==> src/rtl/logic_prim_unit_if.sv <==
// Operand/result handshake bundle for logic_prim_unit.
interface logic_prim_unit_if #(
  parameter int unsigned WIDTH = 8
);
  logic             in_valid;
  logic             in_ready;
  logic [WIDTH-1:0] a;
  logic [WIDTH-1:0] b;
  logic [2:0]       op;
  logic             out_valid;
  logic             out_ready;
  logic [WIDTH-1:0] y;
  logic             y_zero;
  logic             y_ones;

  modport master (
    output in_valid, a, b, op, out_ready,
    input  in_ready, out_valid, y, y_zero, y_ones
  );

  modport slave (
    input  in_valid, a, b, op, out_ready,
    output in_ready, out_valid, y, y_zero, y_ones
  );
endinterface

==> src/rtl/logic_prim_unit.sv <==
// Buffered multi-op bitwise unit built from gate primitives, draining through a result FIFO.
// Optional LOGIC_PRIM_PIPE_EN adds a register stage between the gate array and the FIFO.
module logic_prim_unit #(
  parameter int unsigned WIDTH = 8,
  parameter int unsigned DEPTH = 2
) (
  input logic              clk,
  input logic              rst_n,
  logic_prim_unit_if.slave bus
);
  localparam int unsigned PTR_W = (DEPTH > 1) ? $clog2(DEPTH) : 1;
  localparam int unsigned CNT_W = $clog2(DEPTH + 1);
  localparam int unsigned ENT_W = WIDTH + 2;

  logic [WIDTH-1:0] a_w;
  logic [WIDTH-1:0] b_w;
  assign a_w = bus.a;
  assign b_w = bus.b;

  wire [WIDTH-1:0] g_and, g_or, g_xor, g_nand, g_nor, g_xnor, g_not, g_buf;

  // One primitive per op per bit; the op mux below picks the bit result.
  for (genvar i = 0; i < WIDTH; i++) begin : g_bit
    and  u_and  (g_and[i],  a_w[i], b_w[i]);
    or   u_or   (g_or[i],   a_w[i], b_w[i]);
    xor  u_xor  (g_xor[i],  a_w[i], b_w[i]);
    nand u_nand (g_nand[i], a_w[i], b_w[i]);
    nor  u_nor  (g_nor[i],  a_w[i], b_w[i]);
    xnor u_xnor (g_xnor[i], a_w[i], b_w[i]);
    not  u_not  (g_not[i],  a_w[i]);
    buf  u_buf  (g_buf[i],  a_w[i]);
  end

  logic [WIDTH-1:0] result_c;
  logic [ENT_W-1:0] entry_c;

  always_comb begin
    result_c = '0;
    case (bus.op)
      3'd0:    result_c = g_and;
      3'd1:    result_c = g_or;
      3'd2:    result_c = g_xor;
      3'd3:    result_c = g_nand;
      3'd4:    result_c = g_nor;
      3'd5:    result_c = g_xnor;
      3'd6:    result_c = g_not;
      default: result_c = g_buf;
    endcase
    // Entry layout: {ones, zero, result}; flags frozen at write time.
    entry_c = {&result_c, ~|result_c, result_c};
  end

  logic [ENT_W-1:0] mem_q [DEPTH];
  logic [ENT_W-1:0] mem_d [DEPTH];
  logic [PTR_W-1:0] wr_ptr_q, wr_ptr_d;
  logic [PTR_W-1:0] rd_ptr_q, rd_ptr_d;
  logic [CNT_W-1:0] cnt_q, cnt_d;
  logic [CNT_W-1:0] occ;
  logic             accept;
  logic             pop;
  logic             push;
  logic [ENT_W-1:0] push_data;
  logic             fifo_nempty;

`ifdef LOGIC_PRIM_PIPE_EN
  logic [ENT_W-1:0] pipe_q, pipe_d;
  logic             pipe_v_q, pipe_v_d;
  assign occ = cnt_q + CNT_W'(pipe_v_q);
`else
  assign occ = cnt_q;
`endif

  assign fifo_nempty = (cnt_q != '0);
  assign bus.in_ready = (occ < CNT_W'(DEPTH));

  always_comb begin
    accept    = bus.in_valid && bus.in_ready;
    pop       = fifo_nempty && bus.out_ready;
`ifdef LOGIC_PRIM_PIPE_EN
    // Stage drains when the FIFO has room after any same-edge pop.
    push      = pipe_v_q && ((cnt_q < CNT_W'(DEPTH)) || pop);
    push_data = pipe_q;
    pipe_d    = accept ? entry_c : pipe_q;
    pipe_v_d  = accept || (pipe_v_q && !push);
`else
    push      = accept;
    push_data = entry_c;
`endif
    mem_d    = mem_q;
    wr_ptr_d = wr_ptr_q;
    rd_ptr_d = rd_ptr_q;
    cnt_d    = cnt_q + CNT_W'(push) - CNT_W'(pop);
    if (push) begin
      mem_d[wr_ptr_q] = push_data;
      wr_ptr_d        = wr_ptr_q + PTR_W'(1);
    end
    if (pop) begin
      rd_ptr_d = rd_ptr_q + PTR_W'(1);
    end
  end

  always_ff @(posedge clk or negedge rst_n) begin
    if (!rst_n) begin
      wr_ptr_q <= '0;
      rd_ptr_q <= '0;
      cnt_q    <= '0;
      for (int i = 0; i < int'(DEPTH); i++) mem_q[i] <= '0;
`ifdef LOGIC_PRIM_PIPE_EN
      pipe_q   <= '0;
      pipe_v_q <= 1'b0;
`endif
    end else begin
      wr_ptr_q <= wr_ptr_d;
      rd_ptr_q <= rd_ptr_d;
      cnt_q    <= cnt_d;
      for (int i = 0; i < int'(DEPTH); i++) mem_q[i] <= mem_d[i];
`ifdef LOGIC_PRIM_PIPE_EN
      pipe_q   <= pipe_d;
      pipe_v_q <= pipe_v_d;
`endif
    end
  end

  logic [ENT_W-1:0] head;
  assign head          = mem_q[rd_ptr_q];
  assign bus.out_valid = fifo_nempty;
  assign bus.y         = fifo_nempty ? head[WIDTH-1:0] : '0;
  assign bus.y_zero    = fifo_nempty & head[WIDTH];
  assign bus.y_ones    = fifo_nempty & head[WIDTH+1];
endmodule

==> src/flat_wrapper.sv <==
// flat-port wrapper written by rule: the top's interface ports become plain ports
module logic_prim_unit_flat 
#(
  parameter int unsigned WIDTH = 8,
  parameter int unsigned DEPTH = 2
)
  (clk, rst_n, bus_in_valid, bus_a, bus_b, bus_op, bus_out_ready, bus_in_ready, bus_out_valid, bus_y, bus_y_zero, bus_y_ones);
  logic_prim_unit_if #(.WIDTH(WIDTH)) bus_i ();
  input logic clk;
  input logic rst_n;
  input wire logic [$bits(bus_i.in_valid)-1:0] bus_in_valid;
  input wire logic [$bits(bus_i.a)-1:0] bus_a;
  input wire logic [$bits(bus_i.b)-1:0] bus_b;
  input wire logic [$bits(bus_i.op)-1:0] bus_op;
  input wire logic [$bits(bus_i.out_ready)-1:0] bus_out_ready;
  output wire logic [$bits(bus_i.in_ready)-1:0] bus_in_ready;
  output wire logic [$bits(bus_i.out_valid)-1:0] bus_out_valid;
  output wire logic [$bits(bus_i.y)-1:0] bus_y;
  output wire logic [$bits(bus_i.y_zero)-1:0] bus_y_zero;
  output wire logic [$bits(bus_i.y_ones)-1:0] bus_y_ones;
  assign bus_i.in_valid = bus_in_valid;
  assign bus_i.a = bus_a;
  assign bus_i.b = bus_b;
  assign bus_i.op = bus_op;
  assign bus_i.out_ready = bus_out_ready;
  assign bus_in_ready = bus_i.in_ready;
  assign bus_out_valid = bus_i.out_valid;
  assign bus_y = bus_i.y;
  assign bus_y_zero = bus_i.y_zero;
  assign bus_y_ones = bus_i.y_ones;
  logic_prim_unit #(.WIDTH(WIDTH), .DEPTH(DEPTH)) u_core (.clk(clk), .rst_n(rst_n), .bus(bus_i));
endmodule
==> config.mk <==
export PLATFORM = ihp-sg13g2
export DESIGN_NAME = logic_prim_unit_flat
export DESIGN_NICKNAME = d
export VERILOG_FILES = /design/src/rtl/logic_prim_unit_if.sv /design/src/rtl/logic_prim_unit.sv /design/src/flat_wrapper.sv
export SDC_FILE = /design/constraint.sdc
export NUM_CORES = 1
export LEC_CHECK = 0
export BUFFER_PORTS_ARGS = -buffer_cell sg13g2_buf_2
export CORE_AREA = 20 20 98 101
export DETAILED_ROUTE_END_ITERATION = 16
export DIE_AREA = 0 0 118 121
export PLACE_DENSITY = 0.77
export SYNTH_ARGS = -nofsm -noshare
export SYNTH_HDL_FRONTEND = slang
export SYNTH_SLANG_ARGS = --single-unit
==> constraint.sdc <==
create_clock -name clk -period 1.35 [get_ports clk]
set_input_delay 0.27 -clock clk [delete_from_list [all_inputs] [get_ports clk]]
set_output_delay 0.27 -clock clk [all_outputs]
set_load 0.1 [all_outputs]
==> results of run 1 <==
-- metal layers --
layer   GRT usage (%)  wire length, um  vias to the layer above
Metal5              0                0                        -
Metal4              0               68                        0
Metal3           8.58             2380                       16
Metal2           16.6             3430                      751
Metal1              -                -                      920
-- cell families (layout without fill, tap and decap cells) --
logic type / count (synthesis) / after routing / share of synthesized area [%]
buffers and inverters: 19 / 79 / 7.28
AND/OR/NAND/NOR: 101 / 101 / 29.6
AO/OA/AOI/OAI: 62 / 62 / 19.8
multiplexers: 3 / 3 / 1.69
flip-flops: 24 / 24 / 36.6
XOR/XNOR: 11 / 11 / 4.97
-- area by class of cell --
cell class	count	area, um^2	area share [%]
Inverter	4	21.8	0.580
Timing Repair Buffer	70	679	18.1
Multi-Input combinational cell	177	1800	48.1
Clock buffer	5	72.6	1.93
Sequential cell	24	1180	31.3
-- registers in the layout, summed over array words and instances (netlist names) --
signal	count
u_core.mem_q	20
u_core.wr_ptr_q	1
u_core.cnt_q	2
u_core.rd_ptr_q	1
-- critical path: stages, from the launching register on --
cell and delay [ps]:
dfrbpq_1 230, buf_1 160, nand2b_1 110, a21oi_1 80
buf_2 230
-- synthesized netlist by cell type, drive strengths merged --
cell type / count
a21oi: 18
a221oi: 8
xor2: 8
buf: 15
or2: 1
o21ai: 27
nor4: 10
nand2b: 11
nand3: 9
mux2: 3
nand2: 31
inv: 4
nor2: 11
nand4: 2
xnor2: 3
a21o: 8
dfrbpq: 24
a22oi: 1
nand3b: 16
nor2b: 10
-- worst paths after layout --
path,startpoint,endpoint,slack [ps],cells past startpoint
min in group clk,u_core.mem_q[6],u_core.mem_q[6],280,2
min reg2reg,u_core.mem_q[6],u_core.mem_q[6],280,2
max in group asynchronous,rst_n,u_core.mem_q[9],800,2
min,rst_n,u_core.mem_q[15],270,1
max reg2reg,u_core.cnt_q[1],u_core.mem_q[17],380,5
max,u_core.rd_ptr_q,bus_y[0],80,4
-- repair_timing --
item | 4_1_cts | 5_1_grt
resized for setup | 0 | 8
endpoints found under the setup margin | 0 | 8
setup buffers | 0 | 2
hold buffers | 0 | 0
-- metrics by stage --
step	utilization (%)	area [um^2]	setup TNS [ps]	setup slack, ps	cells
final	63.8	3750	0	83.7	280
after global routing	63.8	3750	-3.20	-1.64	280
after CTS	62.9	3700	0	35.7	278
after detailed placement	61.7	3630	-172	-89.0	273
after global placement	61.7	3630	-102	-51.6	273
after floorplan	-	3210	0	30.3	220
-- power groups by stage --
| stage | logic (W) | registers [W] | clock network, W |
|---|---|---|---|
| 3_3_place_gp | 0.00147 | 0.00147 | 0 |
| 2_1_floorplan | 0.00118 | 0.00144 | 0 |
| 5_1_grt | 0.00164 | 0.00149 | 0.000311 |
| 4_1_cts | 0.00150 | 0.00147 | 0.000287 |
| 6_report | 0.00154 | 0.00147 | 0.000277 |
| 3_5_place_dp | 0.00149 | 0.00148 | 0 |
==> results.yml, run 1 <==
sta:
  report.final.slew_viol_count: 0
  drv_fanout: 0
  finalHoldViolCount: 0
  timing.hold.ws_ps: 272
  skew_ps: 1.01
  fin_crit_sh_pct: 93.8
  slew_headroom_pct: 90.1
  min_period_ps: 1270
  fmax_mhz: 790
  setup_violations: 0
  worstMarginPinSlew_ps: 248
outcome:
  status: "complete, no violations"
cells_and_area:
  finalNetCount: 305
  antenna_cells: 0
  n_fill_cell: 323
  drive_above_1_share_pct: 19.6
  final_cell_mix: "buf_2 (36), nand2_1 (30), o21ai_1 (27)"
  final_common_cell: "buf_2"
  areaGrowthSynthToFinish_pct: 16.8
clock_network:
  cts_tree: "built"
  cts.sinks: 24
  cts_root_buffer: "buf_4"
  cts_buffer_depth: 2
  clkTransAtPathRegs_ps: 40
  insertion_delay_ps: 190
  numCtsBuffers: 5
  h-tree-depth: 2
placement:
  port-buffer-count: 34
  gp_congestion: 0.476
  place_hpwl_um: 4640
synth:
  ys_seq_elements: 24
  netlist_area_um2: 3210
  synth_cell_type_count: 26
  ys_seq_area_share_pct: 36.6
  synth_cells: 220
  synth_warnings: 1
  syn_avg_cell_area_um2: 14.6
  synth_nets: 243
  yosys.area.top_type: "dfrbpq_1"
  yosys.area.top_type_share_pct: 36.6
  yosys-top-cells-area: "dfrbpq_1 (37%), o21ai_1 (7.6%), nand2_1 (6.8%), nand3b_1 (6.3%), a21oi_1 (5.1%)"
setup_path:
  endpoint_kind: "primary output"
  crit_type: "reg2out"
  cp-start-kind: "flip-flop"
  worstPathArrival_ps: 1000
  critPathMaxFanout: 8
  crit_required_ps: 1080
power:
  power.internal_w: 0.00197
  power_frac_comb_pct: 46.8
  p_clk_share_pct: 8.4
  swShare_pct: 40.1
  power.density_nw_per_um2: 874
  pwr-share-seq_pct: 44.8
  p_switching_w: 0.00131
  vdd_drop_max_mv: 8.78
  total_leakage_power_nw: 152
  finalPower_w: 0.00328
min_path:
  hold_path.class: "in2async"
routing:
  drt_iter0_drc: 113
  drcViolationCount: 0
  vias_per_cell: 6.03
  ant_nets: 0
  wl_per_cell_um: 21.0
  dr.pass1.iters: 4
  wl_um: 5880
  via_count: 1687
floorplan:
  io_pins: 35
  fp.dieW_um: 118
  rows: 20
  dieArea_um2: 14300
  fp.coreArea_um2: 5880
  nWellTaps: 0
  die_y_um: 121
  start_util_pct: 54.7
grt:
  grt_first_pass_wirelength_um: 9880
  grt_pass1_vias: 1726
  antenna_found_initial: 0
  grt_max_degree: 9
  grtUsageTotal_pct: 5.99
  grt-ovfl-total: 0
job:
  drv_cap: 0
No activity file was read; power rests on OpenSTA's default activity.
==> inputs of run 2 (changes only) <==
--- a/config.mk
+++ b/config.mk
@@ -6,9 +6,9 @@
 export NUM_CORES = 1
 export LEC_CHECK = 0
 export BUFFER_PORTS_ARGS = -buffer_cell sg13g2_buf_2
-export CORE_AREA = 20 20 98 101
+export CORE_AREA = 20 20 86 115
 export DETAILED_ROUTE_END_ITERATION = 16
-export DIE_AREA = 0 0 118 121
+export DIE_AREA = 0 0 106 135
 export PLACE_DENSITY = 0.77
 export SYNTH_ARGS = -nofsm -noshare
 export SYNTH_HDL_FRONTEND = slang
==> constraint.sdc (replaced) <==
create_clock -name clk -period 1.5 [get_ports clk]
set_input_delay 0.3 -clock clk [delete_from_list [all_inputs] [get_ports clk]]
set_output_delay 0.3 -clock clk [all_outputs]
set_load 0.1 [all_outputs]
==> run 2 against run 1 <==
Compared with the run above: first-iteration DRC count shrank 2.7%; clock power shrank 8.7%; via count shrank 4.0%; clock skew grew 1.2 ps; sequential cell count is the same; core utilization shrank 3.5 points; non-clock buffer count shrank 7; clock-buffer cell count is the same; global-route usage is essentially flat; power shrank 12%; critical path depth is the same; critical endpoint is now bus_y_ones.
==> results.yml, run 2 (synthesis gave the netlist of run 1 again) <==
clock_network:
  cts.sinks: 24
  h-tree-depth: 2
  cts_buffer_depth: 2
  cts_hold_buf: 0
  numCtsBuffers: 5
  cts_tree: "built"
  post-cts-setup-buffer-count: 0
  cts_root_buffer: "buf_4"
  insertion_delay_ps: 190
  clkTransAtPathRegs_ps: 40
  cts_resized: 0
sta:
  setup_tns_ps: 0
  finalHoldViolCount: 0
  worstMarginPinSlew_ps: 225
  grt_setup_unrepaired: "no"
  setup_violations: 0
  slew_headroom_pct: 91.0
  skew_ps: 2.17
  report.final.slew_viol_count: 0
  timing.hold.ws_ps: 284
  fmax_mhz: 761
  drv_fanout: 0
  fin_crit_sh_pct: 87.6
  min_period_ps: 1310
  worst_slack_ps: 186
floorplan:
  rows: 24
  nWellTaps: 0
  dieArea_um2: 14300
  start_util_pct: 53.9
  fp.dieW_um: 106
  fp.coreArea_um2: 5970
  io_pins: 35
  die_y_um: 135
power:
  vdd_drop_max_mv: 4.49
  total_leakage_power_nw: 168
  finalPower_w: 0.00290
  power.density_nw_per_um2: 807
setup_path:
  endpoint_kind: "primary output"
  crit_required_ps: 1200
  crit_type: "reg2out"
  rrSetupSlack_ps: 520
  critPathMaxFanout: 8
  worstPathArrival_ps: 1010
  cp-start-kind: "flip-flop"
routing:
  dr.pass1.iters: 4
  drt_iter0_drc: 110
  wl_um: 5830
  vias_per_cell: 5.93
  wl_per_cell_um: 21.4
  drcViolationCount: 0
  ant_nets: 0
  via_count: 1619
placement:
  place_hpwl_um: 4630
  port-buffer-count: 34
  pre_cts_slack_ps: 49.9
  gp_congestion: 0.511
grt:
  grt_pass1_vias: 1604
  antenna_found_initial: 0
  grt_max_degree: 9
  grt_first_pass_wirelength_um: 9400
  grtUsageTotal_pct: 5.97
  grt-ovfl-total: 0
cells_and_area:
  final_common_cell: "buf_2"
  top_register: "u_core.mem_q"
  largest_reg_flops: 20
  drive_above_1_share_pct: 17.2
  final_cell_mix: "buf_2 (37), nand2_1 (30), o21ai_1 (27)"
  n_fill_cell: 322
  areaGrowthSynthToFinish_pct: 12.0
  reg_top3: "u_core.mem_q x20, u_core.cnt_q x2"
  antenna_cells: 0
  finalNetCount: 298
outcome:
  status: "complete, no violations"
min_path:
  hold_path.class: "reg2reg"
job:
  drv_cap: 0
-- run 2: changes by cell type in the layout (fill, tap and decap cells not counted), sizes merged --
cell  delta
buf      -7
-- run 2: final timing paths --
path,startpoint,to,depth (start not counted)
worst max-delay path,u_core.cnt_q[0],bus_y_ones,4
worst min-delay path,u_core.mem_q[1],u_core.mem_q[1],2
worst max register to register,u_core.cnt_q[1],u_core.mem_q[17],5
worst min register to register,u_core.mem_q[1],u_core.mem_q[1],2
max in group asynchronous,rst_n,u_core.mem_q[16],2
min in group asynchronous,rst_n,u_core.mem_q[9],1
-- run 2: power breakdown --
group / internal, W / switching, W
clock network: 0.000123 / 0.000130
logic: 0.000373 / 0.000957
registers: 0.00122 / 0.0000965
-- run 2: critical path, cell delays in order, from the launching register on --
cell,delay (ps)
dfrbpq_1,200
nor2_1,140
buf_1,210
a21oi_1,70
buf_2,200
-- run 2: area by class of cell --
| type | instances | area, um^2 | share of cell area [%] |
|---|---|---|---|
| clock buffer | 5 | 72.6 | 2.02 |
| inverter | 4 | 21.8 | 0.605 |
| sequential | 24 | 1180 | 32.7 |
| timing repair buffer | 63 | 524 | 14.6 |
| multi-input combinational | 177 | 1800 | 50.1 |
-- run 2: stage by stage --
step           std cells  area (um^2)  util, %
2_1_floorplan        220         3210        -
3_3_place_gp         268         3530     59.1
3_5_place_dp         268         3530     59.1
4_1_cts              273         3600     60.3
5_1_grt              273         3600     60.3
6_report             273         3600     60.3
-- run 2: layer usage --
| metal | up-vias | GRT usage (%) | part of all wire [%] | wire [um] |
|---|---|---|---|---|
| Metal1 | 908 | - | - | - |
| Metal3 | 27 | 8.36 | 41 | 2370 |
| Metal2 | 684 | 16.6 | 57 | 3350 |
| Metal4 | 0 | 0 | 1.9 | 111 |
| Metal5 | - | 0 | 0 | 0 |
==> inputs of run 3 (changes only) <==
--- a/config.mk
+++ b/config.mk
@@ -5,11 +5,12 @@
 export SDC_FILE = /design/constraint.sdc
 export NUM_CORES = 1
 export LEC_CHECK = 0
+export ABC_AREA = 1
 export BUFFER_PORTS_ARGS = -buffer_cell sg13g2_buf_2
-export CORE_AREA = 20 20 86 115
+export CORE_AREA = 20 20 93 124
 export DETAILED_ROUTE_END_ITERATION = 16
-export DIE_AREA = 0 0 106 135
-export PLACE_DENSITY = 0.77
+export DIE_AREA = 0 0 113 144
+export PLACE_DENSITY = 0.76
 export SYNTH_ARGS = -nofsm -noshare
 export SYNTH_HDL_FRONTEND = slang
 export SYNTH_SLANG_ARGS = --single-unit
==> run 3 against run 2 <==
Compared with the run above: cell area is 20% higher; maximum frequency is 6.0% lower; register-to-register slack worse by 110 ps; worst setup slack worse by 85 ps; highest routed layer unchanged; clock power barely moved; power up 16%; die area increased by 14%; critical endpoint is now bus_y[2]; routed wire length grew 23%; sequential share of layout area shrank 5.4 points.
==> results.yml, run 3 <==
outcome:
  status: "complete, no violations"
synth:
  yosys.area.top_type: "dfrbpq_1"
  netlist_top_cells_count: "nand2_1 (72), nor2_1 (64), a21oi_1 (35), inv_1 (33), dfrbpq_1 (24)"
  yosys.area.top_type_share_pct: 30.1
  synth-simple-area-share_pct: 47.3
  ys_seq_area_share_pct: 30.1
  syn_avg_cell_area_um2: 11.6
  synthMuxAreaShare_pct: 0
  yosysMostFrequentCell: "nand2_1"
  yosys.area_share.xor_xnor_pct: 1.48
  synth_compound_area_share_pct: 11.0
  ys.flop_type: "dfrbpq_1"
  netlist_area_um2: 3910
  ys_seq_elements: 24
  yosys-top-cells-area: "dfrbpq_1 (30%), nand2_1 (13%), nor2_1 (12%), a21oi_1 (8.1%), nor2_2 (5.8%)"
  synth_warnings: 1
  synth_cell_type_count: 25
  synth_nets: 359
  synth_comb_area_leader: "simple AND/OR/NAND/NOR gates"
  synth_cells: 336
routing:
  drcViolationCount: 0
  drt_iter0_drc: 108
  dr.pass1.iters: 4
  wl_um: 7150
  wl_per_cell_um: 18.6
  via_count: 2122
  ant_nets: 0
  vias_per_cell: 5.53
clock_network:
  h-tree-depth: 2
  cts.sinks: 24
  numCtsBuffers: 5
  cts_tree: "built"
  insertion_delay_ps: 190
  cts_buffer_depth: 2
  cts_root_buffer: "buf_4"
  clkTransAtPathRegs_ps: 40
  post-cts-setup-buffer-count: 0
setup_path:
  slowest_stage: "dfrbpq_1"
  worstRegToRegCells: 8
  worstPathArrival_ps: 1100
  crit_family: "buffers and inverters"
  critPathMaxFanout: 8
  crit-reg2reg-launch: "u_core.cnt_q[1]"
  crit_required_ps: 1200
  path_depth: 6
  cp-start-kind: "flip-flop"
  reg2reg_to: "u_core.mem_q[9]"
  endpoint_kind: "primary output"
  cp_num_buf_inv: 3
  cpPeakStageDelay_ps: 200
  crit_path_cell_trace: "nor2_1 > inv_1 > buf_1 > o21ai_1 > a21oi_2 > buf_4"
  crit_type: "reg2out"
  rrSetupSlack_ps: 410
min_path:
  hold_path_end: "u_core.mem_q[8]"
  hold_depth: 2
  hold_path.class: "reg2reg"
  worstHoldStart: "u_core.mem_q[8]"
power:
  vdd_drop_max_mv: 4.21
  total_leakage_power_nw: 190
  power.density_nw_per_um2: 780
sta:
  worstMarginPinSlew_ps: 338
  timing.hold.ws_ps: 298
  setup_violations: 0
  finalHoldViolCount: 0
  skew_ps: 2.72
  fin_crit_sh_pct: 93.2
  slew_headroom_pct: 86.5
  report.final.slew_viol_count: 0
  setup_tns_ps: 0
  fmax_mhz: 715
  drv_fanout: 0
  min_period_ps: 1400
cells_and_area:
  final_cell_mix: "nand2_1 (72), nor2_1 (64), inv_1 (33)"
  drive_above_1_share_pct: 25.3
  n_fill_cell: 435
  areaGrowthSynthToFinish_pct: 10.2
  top_register: "u_core.mem_q"
  finalNetCount: 409
  antenna_cells: 0
  regArea_um2: 1180
  reg_top3: "u_core.mem_q x20, u_core.cnt_q x2"
  final_util_pct: 60.5
  final_common_cell: "nand2_1"
  multi_input_area_um2: 2390
  largest_reg_flops: 20
floorplan:
  fp.dieW_um: 113
  rows: 26
  io_pins: 35
  dieArea_um2: 16300
  start_util_pct: 54.9
  fp.coreArea_um2: 7120
  die_y_um: 144
  nWellTaps: 0
grt:
  grtUsageTotal_pct: 6.32
  grt-ovfl-total: 0
  grt_pass1_vias: 2086
  antenna_found_initial: 0
  grt_max_degree: 9
  grt_first_pass_wirelength_um: 11900
placement:
  port-buffer-count: 34
  gp_congestion: 0.497
  place_hpwl_um: 5850
job:
  drv_cap: 0
==> run 3: layer usage <==
metal / track usage, % / routed length (um)
Metal2: 16.8 / 4040
Metal3: 9.23 / 2840
Metal4: 0 / 262
Metal5: 0 / 0
==> run 3: power by group <==
part	internal, W	total, W	switching (W)
sequential	0.00123	0.00133	0.000101
clock	0.000123	0.000252	0.000129
combinational	0.000438	0.00178	0.00134
==> run 3: through the flow <==
stage | total power (W) | std cells | worst slack [ps] | instance area (um^2)
2_1_floorplan | 0.00273 | 336 | 19.9 | 3960
3_3_place_gp | 0.00306 | 379 | 42.3 | 4220
3_5_place_dp | 0.00309 | 379 | 27.5 | 4220
4_1_cts | 0.00335 | 384 | 40.9 | 4290
5_1_grt | 0.00354 | 384 | -3.12 | 4310
6_report | 0.00336 | 384 | 102 | 4310
==> run 3: tightest hold or removal path, stage by stage (launching register included) <==
cell	delay, ps
dfrbpq_1	180
nand2_1	40
nand2_1	40
==> run 3: logic make-up (layout without fill, tap and decap cells) <==
kind of cell,after synthesis,in the layout
XOR/XNOR,4,4
AND/OR/NAND/NOR,214,214
buffers and inverters,47,95
AO/OA/AOI/OAI,47,47
flip-flops,24,24
==> run 3: repair_timing <==
item | CTS | global route
endpoints found under the setup margin | 0 | 3
resized for setup | 0 | 3
hold buffers | 0 | 0
==> run 3: cell type report <==
class	instances	area share [%]
Multi-Input combinational cell	265	55.4
Sequential cell	24	27.3
Timing Repair Buffer	53	10.7
Inverter	37	4.93
Clock buffer	5	1.68
==> run 3: worst max-delay path by stage <==
stage,start,end,slack [ps]
2_1_floorplan,u_core.cnt_q[1],bus_y[0],20
3_3_place_gp,bus_op[0],u_core.mem_q[19],40
3_5_place_dp,bus_op[0],u_core.mem_q[19],30
4_1_cts,u_core.cnt_q[1],bus_y[2],40
5_1_grt,u_core.cnt_q[1],bus_y[4],-3
6_report,u_core.cnt_q[1],bus_y[2],100
